<file path="config.mk">
export PLATFORM = asap7
export DESIGN_NAME = rx_pipe
export DESIGN_NICKNAME = d
export VERILOG_FILES = /design/src/rtl/rx_pipe.sv
export SDC_FILE = /design/constraint.sdc
export NUM_CORES = 1
export LEC_CHECK = 0
export ABC_AREA = 1
export BUFFER_PORTS_ARGS = -buffer_cell BUFx2_ASAP7_75t_R
export CORE_MARGIN = 1
export CORE_UTILIZATION = 63
export CORNER = BC
export DETAILED_ROUTE_END_ITERATION = 10
export GPL_ROUTABILITY_DRIVEN = 0
export PLACE_DENSITY = 0.89
export SYNTH_ARGS = -nofsm -noshare
export SYNTH_HDL_FRONTEND = slang
export SYNTH_SLANG_ARGS = --single-unit
export TNS_END_PERCENT = 50
</file>
<file path="constraint.sdc">
# times in ps, capacitances in fF
create_clock -name clk -period 364 [get_ports clk]
set_input_delay 54.6 -clock clk [delete_from_list [all_inputs] [get_ports clk]]
set_output_delay 54.6 -clock clk [all_outputs]
set_load 2 [all_outputs]
</file>
<file path="src/rtl/rx_pipe.sv">
// ---------------------------------------------------------------------------
// rx_pipe: receive half of the UART link.
//
// Deserialises 8N1 frames arriving on the asynchronous rx line and buffers
// the received bytes in a first-word-fall-through FIFO. The design has three
// stages:
//   - a 2-FF synchroniser that brings rx into the clk domain (rx_s)
//   - a receive FSM that samples each bit at its centre
//   - a DEPTH-entry FIFO drained by the consumer through pop_front
//
// Handshake: the consumer may assert pop_front in any cycle. A pop takes
// effect at the next posedge only if the FIFO is non-empty. data_out is the
// head byte and is valid whenever empty is low.
//
// Ports:
//   clk            in   1      clock
//   rst            in   1      synchronous, active-high reset
//   rx             in   1      asynchronous serial line, idle high
//   pop_front      in   1      remove the head byte this cycle
//   data_out       out  WIDTH  head byte (0 while empty)
//   empty          out  1      FIFO holds no bytes
//   full           out  1      FIFO holds DEPTH bytes
//   framing_error  out  1      sticky: a stop bit was sampled low
//   overrun        out  1      sticky: a byte was dropped because FIFO full
//   underflow      out  1      sticky: pop_front was asserted while empty
// ---------------------------------------------------------------------------
module rx_pipe #(
    parameter int CLK_FREQ = 12_000_000,
    parameter int BAUD     = 9_600,
    parameter int DEPTH    = 16
) (
    input  logic       clk,
    input  logic       rst,
    input  logic       rx,
    input  logic       pop_front,
    output logic [7:0] data_out,
    output logic       empty,
    output logic       full,
    output logic       framing_error,
    output logic       overrun,
    output logic       underflow
);

    localparam int WIDTH        = 8;
    localparam int CLKS_PER_BIT = CLK_FREQ / BAUD;
    localparam int CNT_W        = $clog2(CLKS_PER_BIT);
    localparam int PW           = $clog2(DEPTH);
    localparam int CW           = PW + 1;

    localparam logic [CNT_W-1:0] FULL_BIT = CNT_W'(CLKS_PER_BIT - 1);
    localparam logic [CNT_W-1:0] HALF_BIT = CNT_W'(CLKS_PER_BIT / 2 - 1);
    localparam logic [CW-1:0]    DEPTH_C  = CW'(DEPTH);

    typedef enum logic [2:0] {
        S_IDLE,
        S_START,
        S_DATA,
        S_STOP,
        S_BREAK
    } state_t;

    // ---------------------------------------------------------------------
    // Synchroniser. Both stages reset to 1 so a reset never looks like a
    // start bit.
    // ---------------------------------------------------------------------
    logic sync1_q, sync1_d;
    logic sync2_q, sync2_d;
    logic rx_s;

    always_comb begin
        sync1_d = rx;
        sync2_d = sync1_q;
    end

    assign rx_s = sync2_q;

    // ---------------------------------------------------------------------
    // Receive FSM
    // ---------------------------------------------------------------------
    state_t                 state_q, state_d;
    logic [CNT_W-1:0]       clk_cnt_q, clk_cnt_d;
    logic [2:0]             bit_idx_q, bit_idx_d;
    logic [WIDTH-1:0]       shift_q, shift_d;
    logic                   push_q, push_d;
    logic                   framing_q, framing_d;

    always_comb begin
        state_d   = state_q;
        clk_cnt_d = clk_cnt_q;
        bit_idx_d = bit_idx_q;
        shift_d   = shift_q;
        push_d    = 1'b0;
        framing_d = framing_q;

        unique case (state_q)
            S_IDLE: begin
                if (!rx_s) begin
                    state_d   = S_START;
                    clk_cnt_d = '0;
                end
            end
            S_START: begin
                // Half a bit in: a real start bit is still low here,
                // a short glitch has already returned high.
                if (clk_cnt_q == HALF_BIT) begin
                    clk_cnt_d = '0;
                    bit_idx_d = '0;
                    state_d   = rx_s ? S_IDLE : S_DATA;
                end else begin
                    clk_cnt_d = clk_cnt_q + 1'b1;
                end
            end
            S_DATA: begin
                if (clk_cnt_q == FULL_BIT) begin
                    clk_cnt_d          = '0;
                    shift_d[bit_idx_q] = rx_s;
                    if (bit_idx_q == 3'd7) begin
                        state_d = S_STOP;
                    end else begin
                        bit_idx_d = bit_idx_q + 1'b1;
                    end
                end else begin
                    clk_cnt_d = clk_cnt_q + 1'b1;
                end
            end
            S_STOP: begin
                if (clk_cnt_q == FULL_BIT) begin
                    clk_cnt_d = '0;
                    if (rx_s) begin
                        push_d  = 1'b1;
                        state_d = S_IDLE;
                    end else begin
                        framing_d = 1'b1;
                        state_d   = S_BREAK;
                    end
                end else begin
                    clk_cnt_d = clk_cnt_q + 1'b1;
                end
            end
            S_BREAK: begin
                // A line held low must return high before a new frame.
                if (rx_s) begin
                    state_d = S_IDLE;
                end
            end
            default: begin
                state_d = S_IDLE;
            end
        endcase
    end

    // ---------------------------------------------------------------------
    // FIFO
    // ---------------------------------------------------------------------
    logic [WIDTH-1:0] mem_q [DEPTH];
    logic [WIDTH-1:0] mem_d [DEPTH];
    logic [PW-1:0]    wr_ptr_q, wr_ptr_d;
    logic [PW-1:0]    rd_ptr_q, rd_ptr_d;
    logic [CW-1:0]    count_q, count_d;
    logic             overrun_q, overrun_d;
    logic             underflow_q, underflow_d;
    logic             pop_ok;
    logic             push_ok;

    // A pop in the same cycle frees a slot, so a push into a full FIFO
    // is still accepted when the consumer is popping.
    assign pop_ok  = pop_front && (count_q != '0);
    assign push_ok = push_q && ((count_q != DEPTH_C) || pop_front);

    always_comb begin
        mem_d       = mem_q;
        wr_ptr_d    = wr_ptr_q;
        rd_ptr_d    = rd_ptr_q;
        count_d     = count_q;
        overrun_d   = overrun_q;
        underflow_d = underflow_q;

        if (push_ok) begin
            mem_d[wr_ptr_q] = shift_q;
            wr_ptr_d        = wr_ptr_q + 1'b1;
        end
        if (pop_ok) begin
            rd_ptr_d = rd_ptr_q + 1'b1;
        end
        if (push_ok && !pop_ok) begin
            count_d = count_q + 1'b1;
        end else if (pop_ok && !push_ok) begin
            count_d = count_q - 1'b1;
        end

        if (push_q && !push_ok) begin
            overrun_d = 1'b1;
        end
        if (pop_front && (count_q == '0)) begin
            underflow_d = 1'b1;
        end
    end

    // ---------------------------------------------------------------------
    // State registers
    // ---------------------------------------------------------------------
    always_ff @(posedge clk) begin
        if (rst) begin
            sync1_q     <= 1'b1;
            sync2_q     <= 1'b1;
            state_q     <= S_IDLE;
            clk_cnt_q   <= '0;
            bit_idx_q   <= '0;
            shift_q     <= '0;
            push_q      <= 1'b0;
            framing_q   <= 1'b0;
            wr_ptr_q    <= '0;
            rd_ptr_q    <= '0;
            count_q     <= '0;
            overrun_q   <= 1'b0;
            underflow_q <= 1'b0;
        end else begin
            sync1_q     <= sync1_d;
            sync2_q     <= sync2_d;
            state_q     <= state_d;
            clk_cnt_q   <= clk_cnt_d;
            bit_idx_q   <= bit_idx_d;
            shift_q     <= shift_d;
            push_q      <= push_d;
            framing_q   <= framing_d;
            wr_ptr_q    <= wr_ptr_d;
            rd_ptr_q    <= rd_ptr_d;
            count_q     <= count_d;
            overrun_q   <= overrun_d;
            underflow_q <= underflow_d;
        end
    end

    // Storage needs no reset: entries are only visible once written.
    always_ff @(posedge clk) begin
        mem_q <= mem_d;
    end

    // ---------------------------------------------------------------------
    // Outputs
    // ---------------------------------------------------------------------
    assign empty         = (count_q == '0);
    assign full          = (count_q == DEPTH_C);
    assign data_out      = empty ? '0 : mem_q[rd_ptr_q];
    assign framing_error = framing_q;
    assign overrun       = overrun_q;
    assign underflow     = underflow_q;

endmodule

</file>
<file path="asap7_excerpts/config.mk">
# From asap7/config.mk (excerpt)
# The design's config.mk overrides what is set with ?=.
export DONT_USE_CELLS          = *x1p*_ASAP7* *xp*_ASAP7*
export DONT_USE_CELLS          += SDF* ICG*
export MIN_ROUTING_LAYER       ?= M2
export MIN_CLK_ROUTING_LAYER   ?= M4
export MAX_ROUTING_LAYER       ?= M7
</file>
<file path="asap7_excerpts/tech.lef">
# From asap7/lef/asap7_tech_1x_201209.lef (excerpt)
LAYER M2
  TYPE ROUTING ;
  DIRECTION HORIZONTAL ;
  WIDTH 0.018 ;
  PITCH 0.045 0.036 ;
END M2
LAYER M3
  TYPE ROUTING ;
  DIRECTION VERTICAL ;
  PITCH 0.036 ;
  WIDTH 0.018 ;
END M3
LAYER M4
  TYPE ROUTING ;
  DIRECTION HORIZONTAL ;
  PITCH 0.048 ;
  WIDTH 0.024 ;
END M4
LAYER M5
  TYPE ROUTING ;
  DIRECTION VERTICAL ;
  PITCH 0.048 ;
  WIDTH 0.024 ;
END M5
LAYER M6
  TYPE ROUTING ;
  DIRECTION HORIZONTAL ;
  PITCH 0.064 ;
  WIDTH 0.032 ;
END M6
LAYER M7
  TYPE ROUTING ;
  DIRECTION VERTICAL ;
  PITCH 0.064 ;
  WIDTH 0.032 ;
  TYPE ROUTING ;
  DIRECTION VERTICAL ;
END M7
# From asap7/lef/asap7sc7p5t_28_R_1x_220121a.lef (excerpt)
SITE asap7sc7p5t
  CLASS CORE ;
  SIZE 0.054 BY 0.270 ;
END asap7sc7p5t
</file>
<file path="asap7_excerpts/setRC.tcl">
# From asap7/setRC.tcl (excerpt)
# Resistance in kohm and capacitance in fF, per um of wire. Final timing uses extracted values instead.
set_layer_rc -layer M2 -resistance 4.62311E-02 -capacitance 1.84542E-01
set_layer_rc -layer M3 -resistance 3.63251E-02 -capacitance 1.53955E-01
set_layer_rc -layer M4 -resistance 2.03083E-02 -capacitance 1.89434E-01
set_layer_rc -layer M5 -resistance 1.93005E-02 -capacitance 1.71593E-01
set_layer_rc -layer M6 -resistance 1.18619E-02 -capacitance 1.76146E-01
set_layer_rc -layer M7 -resistance 1.25311E-02 -capacitance 1.47030E-01
set_wire_rc -signal -resistance 3.23151E-02 -capacitance 1.73323E-01
set_wire_rc -clock -resistance 5.13971E-02 -capacitance 1.44549E-01
</file>
<file path="asap7_excerpts/cells.lib">
/* Parts of the Liberty data used for synthesis and timing (excerpt, values as in the source).
   Cells: for some kinds of gate, the type with the most total area after synthesis (run 1). It also
   covers part of the worst setup path after synthesis (run 1). Some of that path's arcs have their
   delay table, with only the index points near the path's slews and loads. Of an arc's conditions,
   only those that set its delay on the path are kept. Units and nominal conditions, the same in
   each file, are given once. Everything else is left out. */
/* asap7/lib/NLDM/asap7sc7p5t_AO_RVT_FF_nldm_211120.lib.gz */
library (asap7sc7p5t_AO_RVT_FF_nldm_211120) {
  delay_model : table_lookup;
  capacitive_load_unit (1,ff);
  leakage_power_unit : "1pW";
  time_unit : "1ps";
  voltage_unit : "1V";
  input_threshold_pct_fall : 50;
  input_threshold_pct_rise : 50;
  nom_temperature : 0;
  nom_voltage : 0.77;
  output_threshold_pct_fall : 50;
  output_threshold_pct_rise : 50;
  slew_lower_threshold_pct_fall : 10;
  slew_lower_threshold_pct_rise : 10;
  slew_upper_threshold_pct_fall : 90;
  slew_upper_threshold_pct_rise : 90;
  operating_conditions (PVT_0P77V_0C) {
    process : 1;
    temperature : 0;
    voltage : 0.77;
  }
  lu_table_template (delay_template_7x7_x1) {
    variable_1 : input_net_transition;
    variable_2 : total_output_net_capacitance;
  }
  cell (AO21x1_ASAP7_75t_R) {
    area : 0.08748;
    leakage_power () {
      value : 82.0151;
    }
    pin (Y) {
      direction : output;
      function : "(A1 * A2) + (B)";
      timing () {
        related_pin : "B";
        timing_sense : positive_unate;
        timing_type : combinational;
        when : "(!A1 * A2)";
        cell_fall (delay_template_7x7_x1) {
          index_1 ("5, 10, 20, 40");
          index_2 ("0.72, 1.44, 2.88");
          values ( \
            "14.9859, 17.1689, 20.9613", \
            "16.1007, 18.2854, 22.0666", \
            "18.1893, 20.3957, 24.1997", \
            "21.4145, 23.7052, 27.5874" \
          );
        }
      }
    }
    pin (A1) {
      direction : input;
      capacitance : 0.620008;
    }
    pin (A2) {
      direction : input;
      capacitance : 0.634173;
    }
    pin (B) {
      direction : input;
      capacitance : 0.634463;
    }
  }
}
/* asap7/lib/NLDM/asap7sc7p5t_INVBUF_RVT_FF_nldm_220122.lib.gz */
library (asap7sc7p5t_INVBUF_RVT_FF_nldm_211120) {
  lu_table_template (delay_template_7x7_x1) {
    variable_1 : input_net_transition;
    variable_2 : total_output_net_capacitance;
  }
  cell (INVx1_ASAP7_75t_R) {
    area : 0.04374;
    pin (Y) {
      direction : output;
      function : "!A";
      timing () {
        related_pin : "A";
        timing_sense : negative_unate;
        timing_type : combinational;
        cell_fall (delay_template_7x7_x1) {
          index_1 ("10, 20, 40");
          index_2 ("1.44, 2.88");
          values ( \
            "7.93671, 11.3697", \
            "10.1602, 14.3589", \
            "13.0167, 18.6943" \
          );
        }
      }
    }
    pin (A) {
      direction : input;
      capacitance : 0.683716;
    }
  }
}
/* asap7/lib/NLDM/asap7sc7p5t_OA_RVT_FF_nldm_211120.lib.gz */
library (asap7sc7p5t_OA_RVT_FF_nldm_211120) {
  cell (OA21x2_ASAP7_75t_R) {
    area : 0.10206;
    leakage_power () {
      value : 118.393;
    }
    pin (Y) {
      direction : output;
      function : "(A1 * B) + (A2 * B)";
    }
    pin (A1) {
      direction : input;
      capacitance : 0.618357;
    }
    pin (A2) {
      direction : input;
      capacitance : 0.64849;
    }
    pin (B) {
      direction : input;
      capacitance : 0.636321;
    }
  }
}
/* asap7/lib/NLDM/asap7sc7p5t_SIMPLE_RVT_FF_nldm_211120.lib.gz */
library (asap7sc7p5t_SIMPLE_RVT_FF_nldm_250407) {
  lu_table_template (delay_template_7x7) {
    variable_1 : input_net_transition;
    variable_2 : total_output_net_capacitance;
  }
  cell (NAND2x1_ASAP7_75t_R) {
    area : 0.08748;
    cell_leakage_power : 73.0228;
    leakage_power () {
      value : 73.0228;
    }
    pin (Y) {
      direction : output;
      function : "(!A) + (!B)";
    }
    pin (A) {
      direction : input;
      capacitance : 1.07898;
    }
    pin (B) {
      direction : input;
      capacitance : 1.08055;
    }
  }
  cell (NAND2x2_ASAP7_75t_R) {
    area : 0.1458;
    pin (Y) {
      direction : output;
      function : "(!A) + (!B)";
      timing () {
        related_pin : "B";
        timing_sense : negative_unate;
        timing_type : combinational;
        cell_rise (delay_template_7x7) {
          index_1 ("10, 20, 40, 80");
          index_2 ("2.88, 5.76");
          values ( \
            "10.0419, 14.0515", \
            "12.9648, 17.418", \
            "17.103, 22.9483", \
            "23.1983, 30.8732" \
          );
        }
      }
    }
    pin (A) {
      direction : input;
      capacitance : 2.09909;
    }
    pin (B) {
      direction : input;
      capacitance : 2.22176;
    }
  }
  cell (NOR2x1_ASAP7_75t_R) {
    area : 0.08748;
    cell_leakage_power : 45.8729;
    leakage_power () {
      value : 45.8729;
    }
    pin (Y) {
      direction : output;
      function : "(!A * !B)";
      timing () {
        related_pin : "A";
        timing_sense : negative_unate;
        timing_type : combinational;
        cell_fall (delay_template_7x7) {
          index_1 ("10, 20");
          index_2 ("0.72, 1.44");
          values ( \
            "8.47459, 10.2766", \
            "10.7685, 13.0528" \
          );
        }
      }
    }
    pin (A) {
      direction : input;
      capacitance : 1.08944;
    }
    pin (B) {
      direction : input;
      capacitance : 1.10419;
    }
  }
  cell (XNOR2x2_ASAP7_75t_R) {
    area : 0.16038;
    pin (Y) {
      direction : output;
      function : "(A * B) + (!A * !B)";
      timing () {
        related_pin : "B";
        timing_sense : negative_unate;
        timing_type : combinational;
        when : "!A";
        cell_fall (delay_template_7x7) {
          index_1 ("10, 20, 40");
          index_2 ("1.44, 2.88");
          values ( \
            "25.7601, 28.3497", \
            "27.6704, 30.2613", \
            "30.3133, 32.8804" \
          );
        }
      }
    }
    pin (A) {
      direction : input;
      capacitance : 1.08224;
    }
    pin (B) {
      direction : input;
      capacitance : 1.01434;
    }
  }
}
/* asap7/lib/NLDM/asap7sc7p5t_SEQ_RVT_FF_nldm_220123.lib */
library (asap7sc7p5t_SEQ_RVT_FF_nldm_220123) {
  lu_table_template (delay_template_7x7) {
    variable_1 : input_net_transition;
    variable_2 : total_output_net_capacitance;
  }
  cell (DFFHQNx1_ASAP7_75t_R) {
    area : 0.2916;
    leakage_power () {
      value : 150.698;
    }
    pin (QN) {
      direction : output;
      function : "IQN";
      timing () {
        related_pin : "CLK";
        timing_sense : non_unate;
        timing_type : rising_edge;
        cell_fall (delay_template_7x7) {
          index_1 ("5, 10");
          index_2 ("1.44, 2.88, 5.76");
          values ( \
            "35.789, 41.5655, 50.4255", \
            "37.3171, 43.095, 51.954" \
          );
        }
      }
    }
    pin (CLK) {
      direction : input;
      capacitance : 0.52201;
    }
    pin (D) {
      direction : input;
      capacitance : 0.62135;
    }
    ff (IQN,IQNN) {
      clocked_on : "CLK";
      next_state : "!D";
    }
  }
}
</file>
Use of the excerpt's cells after synthesis (run 1) --
Instances and area:
- DFFHQNx1 | number 172, area of all instances 50.155 um^2
- NAND2x1 | number 165, area of all instances 14.434 um^2
- OA21x2 | number 109, area of all instances 11.125 um^2
- AO21x1 | number 125, area of all instances 10.935 um^2
- NOR2x1 | number 54, area of all instances 4.724 um^2
- INVx1 | number 99, area of all instances 4.330 um^2
- NAND2x2 | number 11, area of all instances 1.604 um^2
- XNOR2x2 | number 1, area of all instances 0.160 um^2
- other types (22) | number 215, area of all instances 22.832 um^2
- all cells | number 951, area of all instances 120.300 um^2

Cell delays on the worst setup path before layout (run 1) --
No wires, ideal clock.
Start of the path: path type register -> register, clock arrival at the launching flip-flop 0.0 ps
Arcs:
- DFFHQNx1 | arc CLK to QN, edges rise to fall, slew at the input 0.0 ps, fanout 4, output load 5.43 fF, cell delay 47.9 ps
- NAND2x2 | arc B to Y, edges fall to rise, slew at the input 36.7 ps, fanout 2, output load 3.46 fF, cell delay 17.5 ps
- NOR3x2 | arc A to Y, edges rise to fall, slew at the input 20.3 ps, fanout 3, output load 3.74 fF, cell delay 14.1 ps
- AOI21x1 | arc A2 to Y, edges fall to rise, slew at the input 24.2 ps, fanout 3, output load 3.07 fF, cell delay 18.0 ps
- BUFx6f | arc A to Y, edges rise to rise, slew at the input 26.4 ps, fanout 10, output load 8.82 fF, cell delay 19.7 ps
- AOI21x1 | arc A2 to Y, edges rise to fall, slew at the input 12.7 ps, fanout 2, output load 1.92 fF, cell delay 9.9 ps
- AOI21x1 | arc B to Y, edges fall to rise, slew at the input 20.0 ps, fanout 2, output load 1.76 fF, cell delay 14.7 ps
- INVx1 | arc A to Y, edges rise to fall, slew at the input 18.4 ps, fanout 1, output load 1.65 fF, cell delay 10.4 ps
- FAx1 | arc CI to CON, edges fall to rise, slew at the input 12.6 ps, fanout 1, output load 1.01 fF, cell delay 17.3 ps
- XNOR2x2 | arc B to Y, edges rise to fall, slew at the input 29.1 ps, fanout 1, output load 0.68 fF, cell delay 27.5 ps
- INVx1 | arc A to Y, edges fall to rise, slew at the input 7.1 ps, fanout 2, output load 1.69 fF, cell delay 8.5 ps
- NOR2x1 | arc A to Y, edges rise to fall, slew at the input 12.1 ps, fanout 1, output load 0.63 fF, cell delay 8.7 ps
- AO21x1 | arc B to Y, edges fall to fall, slew at the input 10.0 ps, fanout 1, output load 0.63 fF, cell delay 15.8 ps
- AO21x1 | arc B to Y, edges fall to fall, slew at the input 6.8 ps, fanout 1, output load 0.55 fF, cell delay 14.9 ps
- AND2x2 | arc A to Y, edges fall to fall, slew at the input 6.6 ps, fanout 1, output load 0.62 fF, cell delay 14.0 ps
At the end point: arrival 259.1 ps, data required time 357.7 ps, setup slack 98.6 ps

==> out/qor.txt, run 1 <==
Slew headroom = 0.608
Cells after Synth = 951
Pins Over Slew Limit = 0
Worst Skew = 4.68 ps
final WL = 2.11 mm
Final Hold Viols = 0
count leader, synth = DFFHQNx1
Final ANT Viol Nets = 0
CP Class = register to output port
worst skew pair latency = 64 ps
most area-hungry cell type in the Yosys netlist = DFFHQNx1
Period Utilization, post-route = 0.936
clk sinks = 172
RSZ-0062 raised after global routing = false
IO Pins = 17
worst hold path type = primary input to register
Final min period = 341 ps
die area = 250 sq um
number of global-route vias before repair = 7260
via count = 7850
pin count of the biggest net entering global routing = 35
Tot Pwr = 2.05 mW
top cells by area, synth = DFFHQNx1 42%, NAND2x1 12%, OA21x2 9.2%, AO21x1 9.1%, NOR2x1 3.9%
PwrDens = 16100 mW/mm^2
die width = 15.8 um
Yosys warning count = 1
share of the synthesized area in the top cell type = 0.417
Initial Utilization = 0.647
fraction of layout cells with a size suffix above 1 = 0.254
critical-path maximum fanout = 32
DRT Pass-1 Iters = 4
Distinct cells, synth = 30
Hold Path End = sync1_q
synthesized area = 120 sq um
post-CTS sizing = 0
syn nets = 956
first-pass GRT wire length = 3.45 mm
Setup crit start kind = register
Die Y-Extent = 15.8 um
Reg clk slew, reported paths = 15 ps
crit path from = rd_ptr_q[0]
status = finished, final reports clean
max cap viols = 0
Synth Area per Inst = 0.126 sq um
Worst Reg-to-Reg Cells = 13
Syn-to-layout area delta = 5.90%
flop-to-flop setup slack = 79 ps
Post-synth top cells = 172 x DFFHQNx1, 165 x NAND2x1, 125 x AO21x1, 109 x OA21x2, 99 x INVx1
GRT overflow = 0
mean number of vias per cell = 7.50
CTS Buffer Depth = 2
Fin Setup TNS = 0 ps
Leak Pwr = 87.5 nW
cts hold-fix bufs = 0
HPWL Detailed = 1.41 mm
Worst Hold Depth = 2
core area = 186 sq um
row count = 50
H-tree depth = 4
fmax = 2940 MHz
number of CTS-inserted buffers = 17
post-synthesis register bit count = 172
worst slew pin tran = 126 ps
1st-iter DRT viols = 174
nets@finish = 939
Async SR Flop Fraction = 0
Seq/Total Area, Yosys = 0.417
Setup Viol. Count Final = 0
WP data arrival = 286 ps
worst endpoint required time = 309 ps
WL/cell = 2.01 um
Hold Slack = 3.76 ps
CP Capture Type = output port
Post-CTS Repair Setup Buffers = 0
Tot GR Track Use = 0.106
Reg2Reg Launch Point = count_q[1]
IO buf count = 16
Post-route DRC = 0
top_reg_cell synth = DFFHQNx1
root buf cell = BUFx4
CTS tree = built
HP Start = rx
Peak VDD IR = 6.46 mV
Crit Reg-Reg Endpoint = count_q[3]
# diodes = 0
-- flip-flops by register name (all words and copies together) (netlist names) --
name	flops
mem_q	128
clk_cnt_q	11
shift_q	8
count_q	5
rd_ptr_q	4
wr_ptr_q	4
bit_idx_q	3
state_q	3
framing_error	1
overrun	1
push_q	1
rx_s	1
sync1_q	1
underflow	1
-- power breakdown --
| part | switching [mW] | total, mW | internal [mW] |
|---|---|---|---|
| sequential | 0.0276 | 0.772 | 0.744 |
| combinational | 0.305 | 0.539 | 0.233 |
| clock | 0.335 | 0.738 | 0.403 |
-- per-layer routing --
metal,part of all wire,wire [um],track usage
M7,0,0,0
M6,0,0,0
M5,0.017,35,0.0233
M4,0.085,178,0.0204
M3,0.51,1080,0.221
M2,0.39,812,0.250
-- through the flow --
step | worst slack (ps) | utilization | cells | cell area, sq um
finish | 23.4 | 0.685 | 1047 | 127
CTS | 25.8 | 0.685 | 1047 | 127
global route | 14.5 | 0.685 | 1047 | 127
global placement | 85.5 | 0.645 | 1015 | 120
floorplan | 98.6 | - | 951 | 120
detailed placement | 78.8 | 0.645 | 1015 | 120
-- worst max-delay path, cell delays in order, from the launching register on --
cell and delay [ps]:
DFFHQNx1 53, BUFx3 34, AO21x1 27, AO21x1 17, OA211x2 26, NAND2x1 9
NAND2x1 8, AOI21x1 11, BUFx2 20
-- layout by cell type (no fill, tap or decap), types with 2 or more instances in the layout --
cell          count
AND2x2           18
AND3x1           24
AND3x4            3
AND4x1            3
AO21x1          125
AO21x2            4
AO221x1          10
AOI21x1          38
BUFx10           16
BUFx2            16
BUFx24            3
BUFx3             8
CKINVDCx5p33      2
CKINVDCx6p67      3
DFFHQNx1        172
INVx1            99
INVx5             2
INVx6             2
INVx8             2
NAND2x1         165
NAND2x2          11
NOR2x1           54
NOR3x1            2
OA211x2          30
OA21x2          109
OAI21x1           9
OR2x2             3
OR4x1             2
XOR2x2            3
-- worst max-delay path by stage --
stage	to	slack (ps)
after floorplan	count_q[3]	99
after global routing	data_out[2]	15
after CTS	data_out[4]	26
final	data_out[2]	23
after detailed placement	count_q[3]	79
after global placement	count_q[3]	85
-- cells by family (layout without fill, tap and decap cells) --
group           count (synthesis)  after routing  synth area share
simple gates                  288            288             0.222
compound gates                326            326             0.275
xor+xnor                        4              4           0.00533
fa+ha+maj                       1              1           0.00170
buf+inv                       160            156            0.0791
flops                         172            172             0.417
-- area by class of cell --
class | count | area [sq um]
inverter | 100 | 4.39
clock inverter | 12 | 2.77
sequential | 172 | 50.2
clock buffer | 20 | 4.68
timing repair buffer | 24 | 1.87
fill | 897 | 58.5
multi-input combinational | 619 | 60.6
tap | 100 | 2.92
No activity file was read; power rests on OpenSTA's default activity.
==> run 2, diff against run 1 <==
- ABC_AREA: 1 -> default
==> out/qor.txt, run 2 <==
commonest non-fill, non-tap cells in the layout = 171 x DFFHQNx1, 137 x NAND2x1, 98 x AND2x2
post-synthesis register bit count = 172 (unchanged)
worst skew pair latency = 67 ps (+3 ps)
syn nets = 1016 (+6.3%)
max cap viols = 0 (unchanged)
Tot GR Track Use = 0.105 (-0.00160)
Biggest register = mem_q
Post-synth top cells = 172 x DFFHQNx1, 137 x NAND2x1, 98 x AND2x2, 94 x INVx1, 80 x AOI21x1
Async SR Flop Fraction = 0 (unchanged)
mean number of vias per cell = 7.60 (+1.3%)
DRT Pass-1 Iters = 4 (unchanged)
GRT overflow = 0 (unchanged)
row count = 52 (+4.0%)
number of CTS-inserted buffers = 17 (unchanged)
clk sinks = 172 (unchanged)
worst slew pin tran = 171 ps (+45.2 ps)
failing checks = setup timing
Post-route DRC = 0 (unchanged)
most common cell after layout, fill and taps aside = DFFHQNx1
slowest CP cell = DFFHQNx3
DP Worst Slack = 73.7 ps (-5.07 ps)
WL/cell = 2.06 um (+2.3%)
Syn-to-layout area delta = 3.83%
final WL = 2.23 mm (+6.1%)
Yosys warning count = 1 (unchanged)
Initial Utilization = 0.641 (-0.00638)
Hold Slack = 4.72 ps (+0.961 ps)
Final min period = 369 ps (+28.4 ps)
PwrDens = 14800 mW/mm^2 (-8.1%)
# diodes = 0 (unchanged)
1st-iter DRT viols = 272 (+56%)
Post-CTS Repair Setup Buffers = 0 (unchanged)
Cells after Synth = 1011 (+6.3%)
share of the synthesized area in the top cell type = 0.393 (-0.0244)
CP Class = register to output port
count leader, synth = DFFHQNx1
via count = 8249 (+5.1%)
critical-path cell list = BUFx6f -> OA211x2 -> OR3x1 -> AND3x1 -> OA21x2 -> BUFx2
status = complete, but fails checks
nets@finish = 975 (+3.8%)
die area = 264 sq um (+5.4%)
pin count of the biggest net entering global routing = 83 (+140%)
non-filler instance count after layout = 1086 (+3.7%)
Setup Viol. Count Final = 7 (+7)
die width = 16.2 um (+2.7%)
worst hold path type = primary input to register
top cells by area, synth = DFFHQNx1 39%, NAND2x1 9.4%, AOI21x1 7.3%, AND2x2 6.7%, OA21x2 6.1%
worst endpoint required time = 309 ps (about the same)
Die Y-Extent = 16.2 um (+2.7%)
top_reg_cell synth = DFFHQNx1
CP Capture Type = output port
number of global-route vias before repair = 7441 (+2.5%)
core area = 199 sq um (+7.3%)
Reg clk slew, reported paths = 14 ps (about the same)
root buf cell = BUFx4
CTS tree = built
H-tree depth = 4 (unchanged)
first-pass GRT wire length = 3.60 mm (+4.5%)
Peak VDD IR = 5.05 mV (-22%)
Slew headroom = 0.467 (-0.141)
Pins Over Slew Limit = 0 (unchanged)
Final ANT Viol Nets = 0 (unchanged)
fraction of layout cells with a size suffix above 1 = 0.338 (+0.0836)
setup ws final = -5.07 ps (-28.4 ps)
dpl cells = 1054 (+3.8%)
Synth Area per Inst = 0.126 sq um (about the same)
IO buf count = 16 (unchanged)
Worst Skew = 8.17 ps (+3.48 ps)
CTS Buffer Depth = 2 (unchanged)
Final Hold Viols = 0 (unchanged)
synthesized area = 128 sq um (+6.2%)
WP data arrival = 314 ps (+28 ps)
Period Utilization, post-route = 1.01 (+0.0781)
Final Util = 0.665 (-0.0200)
HPWL Detailed = 1.49 mm (+5.8%)
Distinct cells, synth = 42 (+40%)
biggest regs = mem_q: 128 flops, clk_cnt_q: 11 flops, shift_q: 8 flops
IO Pins = 17 (unchanged)
Seq/Total Area, Yosys = 0.393 (-0.0244)
RSZ-0062 raised after global routing = false
max reg flops = 128 (unchanged)
most area-hungry cell type in the Yosys netlist = DFFHQNx1
Setup crit start kind = register
fmax = 2710 MHz (-7.7%)
Worst path max stage delay = 54 ps (about the same)
critical-path maximum fanout = 82 (+160%)
Fin Setup TNS = -18.9 ps (-18.9 ps)
Leak Pwr = 98.1 nW (+12%)
## run 2: cell types whose count changed in the layout (fill, tap and decap cells not counted), sizes merged, moves of 37 or more
cell	delta
NAND2	-37
AOI21	+42
OR3	+49
AND2	+82
AO21	-123
NOR2	-37
## run 2: per-stage QoR
stage	instance area, sq um	total power [mW]
3_5_place_dp	126	1.22
3_3_place_gp	126	1.22
6_report	133	1.96
5_1_grt	133	2.00
2_1_floorplan	128	1.16
4_1_cts	133	1.96
## run 2: power breakdown
| part | internal [mW] | switching [mW] | total [mW] |
|---|---|---|---|
| Clock | 0.484 | 0.277 | 0.760 |
| Combinational | 0.213 | 0.226 | 0.439 |
| Sequential | 0.739 | 0.0217 | 0.760 |
| Total | 1.43 | 0.525 | 1.96 |
## run 2: cells by family after synthesis
logic type / Yosys count / share of synthesized area
adders and majority gates: 2 / 0.00262
buffers and inverters: 177 / 0.0825
xor gates and xnor gates: 16 / 0.0203
AOI/OAI and AO/OA: 248 / 0.222
DFF: 172 / 0.393
and+or+nand+nor: 396 / 0.280
## run 2: what timing repair did
item / 4_1_cts / 5_1_grt
hold buffers: 1 / 0
gates resized for setup: 0 / 0
hold endpoints to repair: 1 / 0
## run 2: path summary, 6_finish.rpt
| kind | from | to | slack (ps) | cells after the start |
|---|---|---|---|---|
| worst min-delay path | rst | state_q[1] | 5 | 2 |
| worst max register to register | count_q[0] | count_q[3] | 74 | 11 |
| worst max-delay path | rd_ptr_q[0] | data_out[7] | -5 | 6 |
| worst min register to register | sync1_q | rx_s | 31 | 1 |
## run 2: final cells by class
type                    count  area [sq um]
clock buffers              27          6.12
multi-input cells         662          67.1
inverters                  95          4.20
repair buffers             22          1.74
flip-flops and latches    172          50.2
clock inverters             4         0.321
fillers                   981          66.7
well taps                 104          3.03
## run 2: layer usage
metal,vias up,routed length (um),global-route usage
M4,24,229,0.0296
M7,-,0,0
M6,0,0,0
M1,3275,-,-
M5,0,21,0.0177
M3,435,1090,0.206
M2,4515,889,0.255
## run 2: worst max-delay path, delay by kind of cell (launching register included)
| kind | cells | cell delay, ps |
|---|---|---|
| compound gates | 2 | 69 |
| flops | 1 | 54 |
| buf+inv | 2 | 43 |
| simple gates | 2 | 37 |
==> run 3, diff against run 2 <==
--- a/config.mk
+++ b/config.mk
@@ -7,4 +7,5 @@
 export LEC_CHECK = 0
 export BUFFER_PORTS_ARGS = -buffer_cell BUFx2_ASAP7_75t_R
+export CAP_MARGIN = 10
 export CORE_MARGIN = 1
 export CORE_UTILIZATION = 63
==> constraint.sdc (replaced) <==
# times in ps, capacitances in fF
create_clock -name clk -period 364 [get_ports clk]
set_input_delay 72.8 -clock clk [delete_from_list [all_inputs] [get_ports clk]]
set_output_delay 72.8 -clock clk [all_outputs]
set_load 2 [all_outputs]
==> out/qor.txt, run 3 (synthesized netlist as in run 2, its figures left out) <==
Biggest register = mem_q
row count = 52 (unchanged)
commonest non-fill, non-tap cells in the layout = 171 x DFFHQNx1, 137 x NAND2x1, 98 x AND2x2
via count = 8370 (+1.5%)
Pins Over Slew Limit = 0 (unchanged)
Final Hold Viols = 0 (unchanged)
PwrDens = 14100 mW/mm^2 (-4.6%)
root buf cell = BUFx4
mean number of vias per cell = 7.69 (+1.3%)
P_int = 1.35 mW (-5.6%)
IO buf count = 16 (unchanged)
Worst path max stage delay = 69 ps (+15 ps)
Tot GR Track Use = 0.104 (-0.00109)
WL/cell = 2.04 um (-1.0%)
family with the most delay on the worst path = flip-flops
worst skew pair latency = 63 ps (-4 ps)
DRT Pass-1 Iters = 4 (unchanged)
number of CTS-inserted buffers = 17 (unchanged)
Most Crowded Layer GR = M2
max cap viols = 0 (unchanged)
number of global-route vias before repair = 7495 (+0.73%)
Psw = 508 uW (-3.2%)
fmax = 2780 MHz (+2.8%)
# diodes = 0 (unchanged)
pin count of the biggest net entering global routing = 38 (-54%)
worst slew pin tran = 146 ps (-24.7 ps)
worst endpoint required time = 291 ps (-18 ps)
CTS tree = built
HPWL Detailed = 1.49 mm (+0.12%)
critical-path cell list = BUFx6f -> OA211x2 -> OR3x1 -> AND3x1 -> OA21x2 -> BUFx2
biggest regs = mem_q: 128 flops, clk_cnt_q: 11 flops, shift_q: 8 flops
Post-route DRC = 0 (unchanged)
crit path from = rd_ptr_q[0]
Sw Share = 0.273 (+0.00499)
first-pass GRT wire length = 3.57 mm (-0.97%)
Setup crit start kind = register
worst hold path type = primary input to register
Combinational Power Share = 0.234 (+0.010)
Crit. path cell count = 6 (unchanged)
most common cell after layout, fill and taps aside = DFFHQNx1
DR WL M3 = 1.09 mm (-0.27%)
CP Capture Type = output port
Worst Reg-to-Reg Cells = 11 (unchanged)
Crit Reg-Reg Endpoint = count_q[3]
flop-to-flop setup slack = 74 ps (about the same)
Leak Pwr = 97.7 nW (-0.43%)
max reg flops = 128 (unchanged)
Worst Skew = 4.90 ps (-3.27 ps)
core area = 199 sq um (unchanged)
clk sinks = 172 (unchanged)
Slew headroom = 0.544 (+0.0771)
M2 WL = 870 um (-2.1%)
Die Y-Extent = 16.2 um (unchanged)
nets@finish = 978 (+0.31%)
crit path to = data_out[7]
fraction of layout cells with a size suffix above 1 = 0.339 (+0.00135)
M3 layer usage reported by global route = 0.207 (+0.000686)
status = finished, final reports clean
WP data arrival = 286 ps (-28 ps)
RSZ-0062 raised after global routing = false
Final min period = 359 ps (-9.95 ps)
IO Pins = 17 (unchanged)
Final ANT Viol Nets = 0 (unchanged)
cts hold-fix bufs = 0 (-1)
slowest CP cell = DFFHQNx3
critical-path maximum fanout = 37 (-55%)
Peak VDD IR = 5.22 mV (+3.4%)
Syn-to-layout area delta = 3.39%
Buf/Inv on CP = 2 (unchanged)
Seq pwr share = 0.411 (+0.023)
GR Layer Usage M2 = 0.255 (-0.000376)
final WL = 2.22 mm (-0.85%)
Reg2Reg Launch Point = count_q[0]
die area = 264 sq um (unchanged)
Fin Setup TNS = 0 ps (+18.9 ps)
M4 Resource Use GR = 0.0266 (-0.00299)
die width = 16.2 um (unchanged)
1st-iter DRT viols = 224 (-18%)
Reg clk slew, reported paths = 13 ps (about the same)
GRT overflow = 0 (unchanged)
Clk pwr share = 0.355 (-0.033)
CTS Buffer Depth = 2 (unchanged)
fin area = 132 sq um (-0.43%)
fillcell total = 954 (-2.8%)
area post-placement = 127 sq um (+0.30%)
Hold Slack = 23.4 ps (+18.7 ps)
Initial Utilization = 0.641 (unchanged)
H-tree depth = 4 (unchanged)
Period Utilization, post-route = 0.987 (-0.0273)
M4 WL post-DR = 235 um (+2.6%)
Setup Viol. Count Final = 0 (-7)
CP Class = register to output port
[run 3: worst min path at each step]
stage            start      end  slack (ps)  depth (start not counted)
2_1_floorplan  sync1_q     rx_s          30                          1
3_3_place_gp   sync1_q     rx_s          31                          1
3_5_place_dp   sync1_q     rx_s          31                          1
4_1_cts             rx  sync1_q          23                          2
5_1_grt             rx  sync1_q          19                          2
6_report            rx  sync1_q          23                          2
[run 3: cell type report]
type / instances / area [sq um] / area share
clock buffer: 27 / 5.23 / 0.0396
tap: 104 / 3.03 / 0.0230
multi-input combinational: 662 / 67.1 / 0.508
clock inverter: 3 / 0.219 / 0.00166
timing repair buffer: 25 / 2.16 / 0.0163
inverter: 95 / 4.20 / 0.0318
sequential: 172 / 50.2 / 0.380
[run 3: metal layers]
layer | share of wire | vias to the layer above
M4 | 0.11 | 20
M7 | 0 | -
M2 | 0.39 | 4594
M3 | 0.49 | 477
M6 | 0 | 0
M1 | - | 3279
M5 | 0.0077 | 0
[run 3: metrics by stage]
stage	utilization	setup WS, ps	total power [mW]	instances
6_report	0.662	4.88	1.86	1088
5_1_grt	0.662	0.681	1.90	1088
4_1_cts	0.662	7.72	1.86	1087
3_5_place_dp	0.635	67.1	1.22	1057
3_3_place_gp	0.635	69.8	1.22	1057
2_1_floorplan	-	81.2	1.16	1011
[run 3: power by group through the flow]
stage	clock, mW	sequential, mW	combinational, mW
finish	0.661	0.766	0.435
floorplan	0	0.773	0.382
global route	0.684	0.767	0.452
CTS	0.664	0.769	0.429
detailed placement	0	0.792	0.428
global placement	0	0.792	0.425
[run 3: repair_timing]
action / 4_1_cts / 5_1_grt
endpoints found under the setup margin: 0 / 8
gates resized for setup: 0 / 0
setup buffers: 0 / 1
[run 3: worst reg2reg max path, stage delays in order, from the launching register on]
cell and delay, ps:
DFFHQNx1 51, AND4x2 42, NAND2x2 20, INVx4 13
NOR2x1 16, OR2x2 23, FAx1 23, INVx1 9
OR4x1 26, OA31x2 20, XOR2x2 25, AND2x4 13
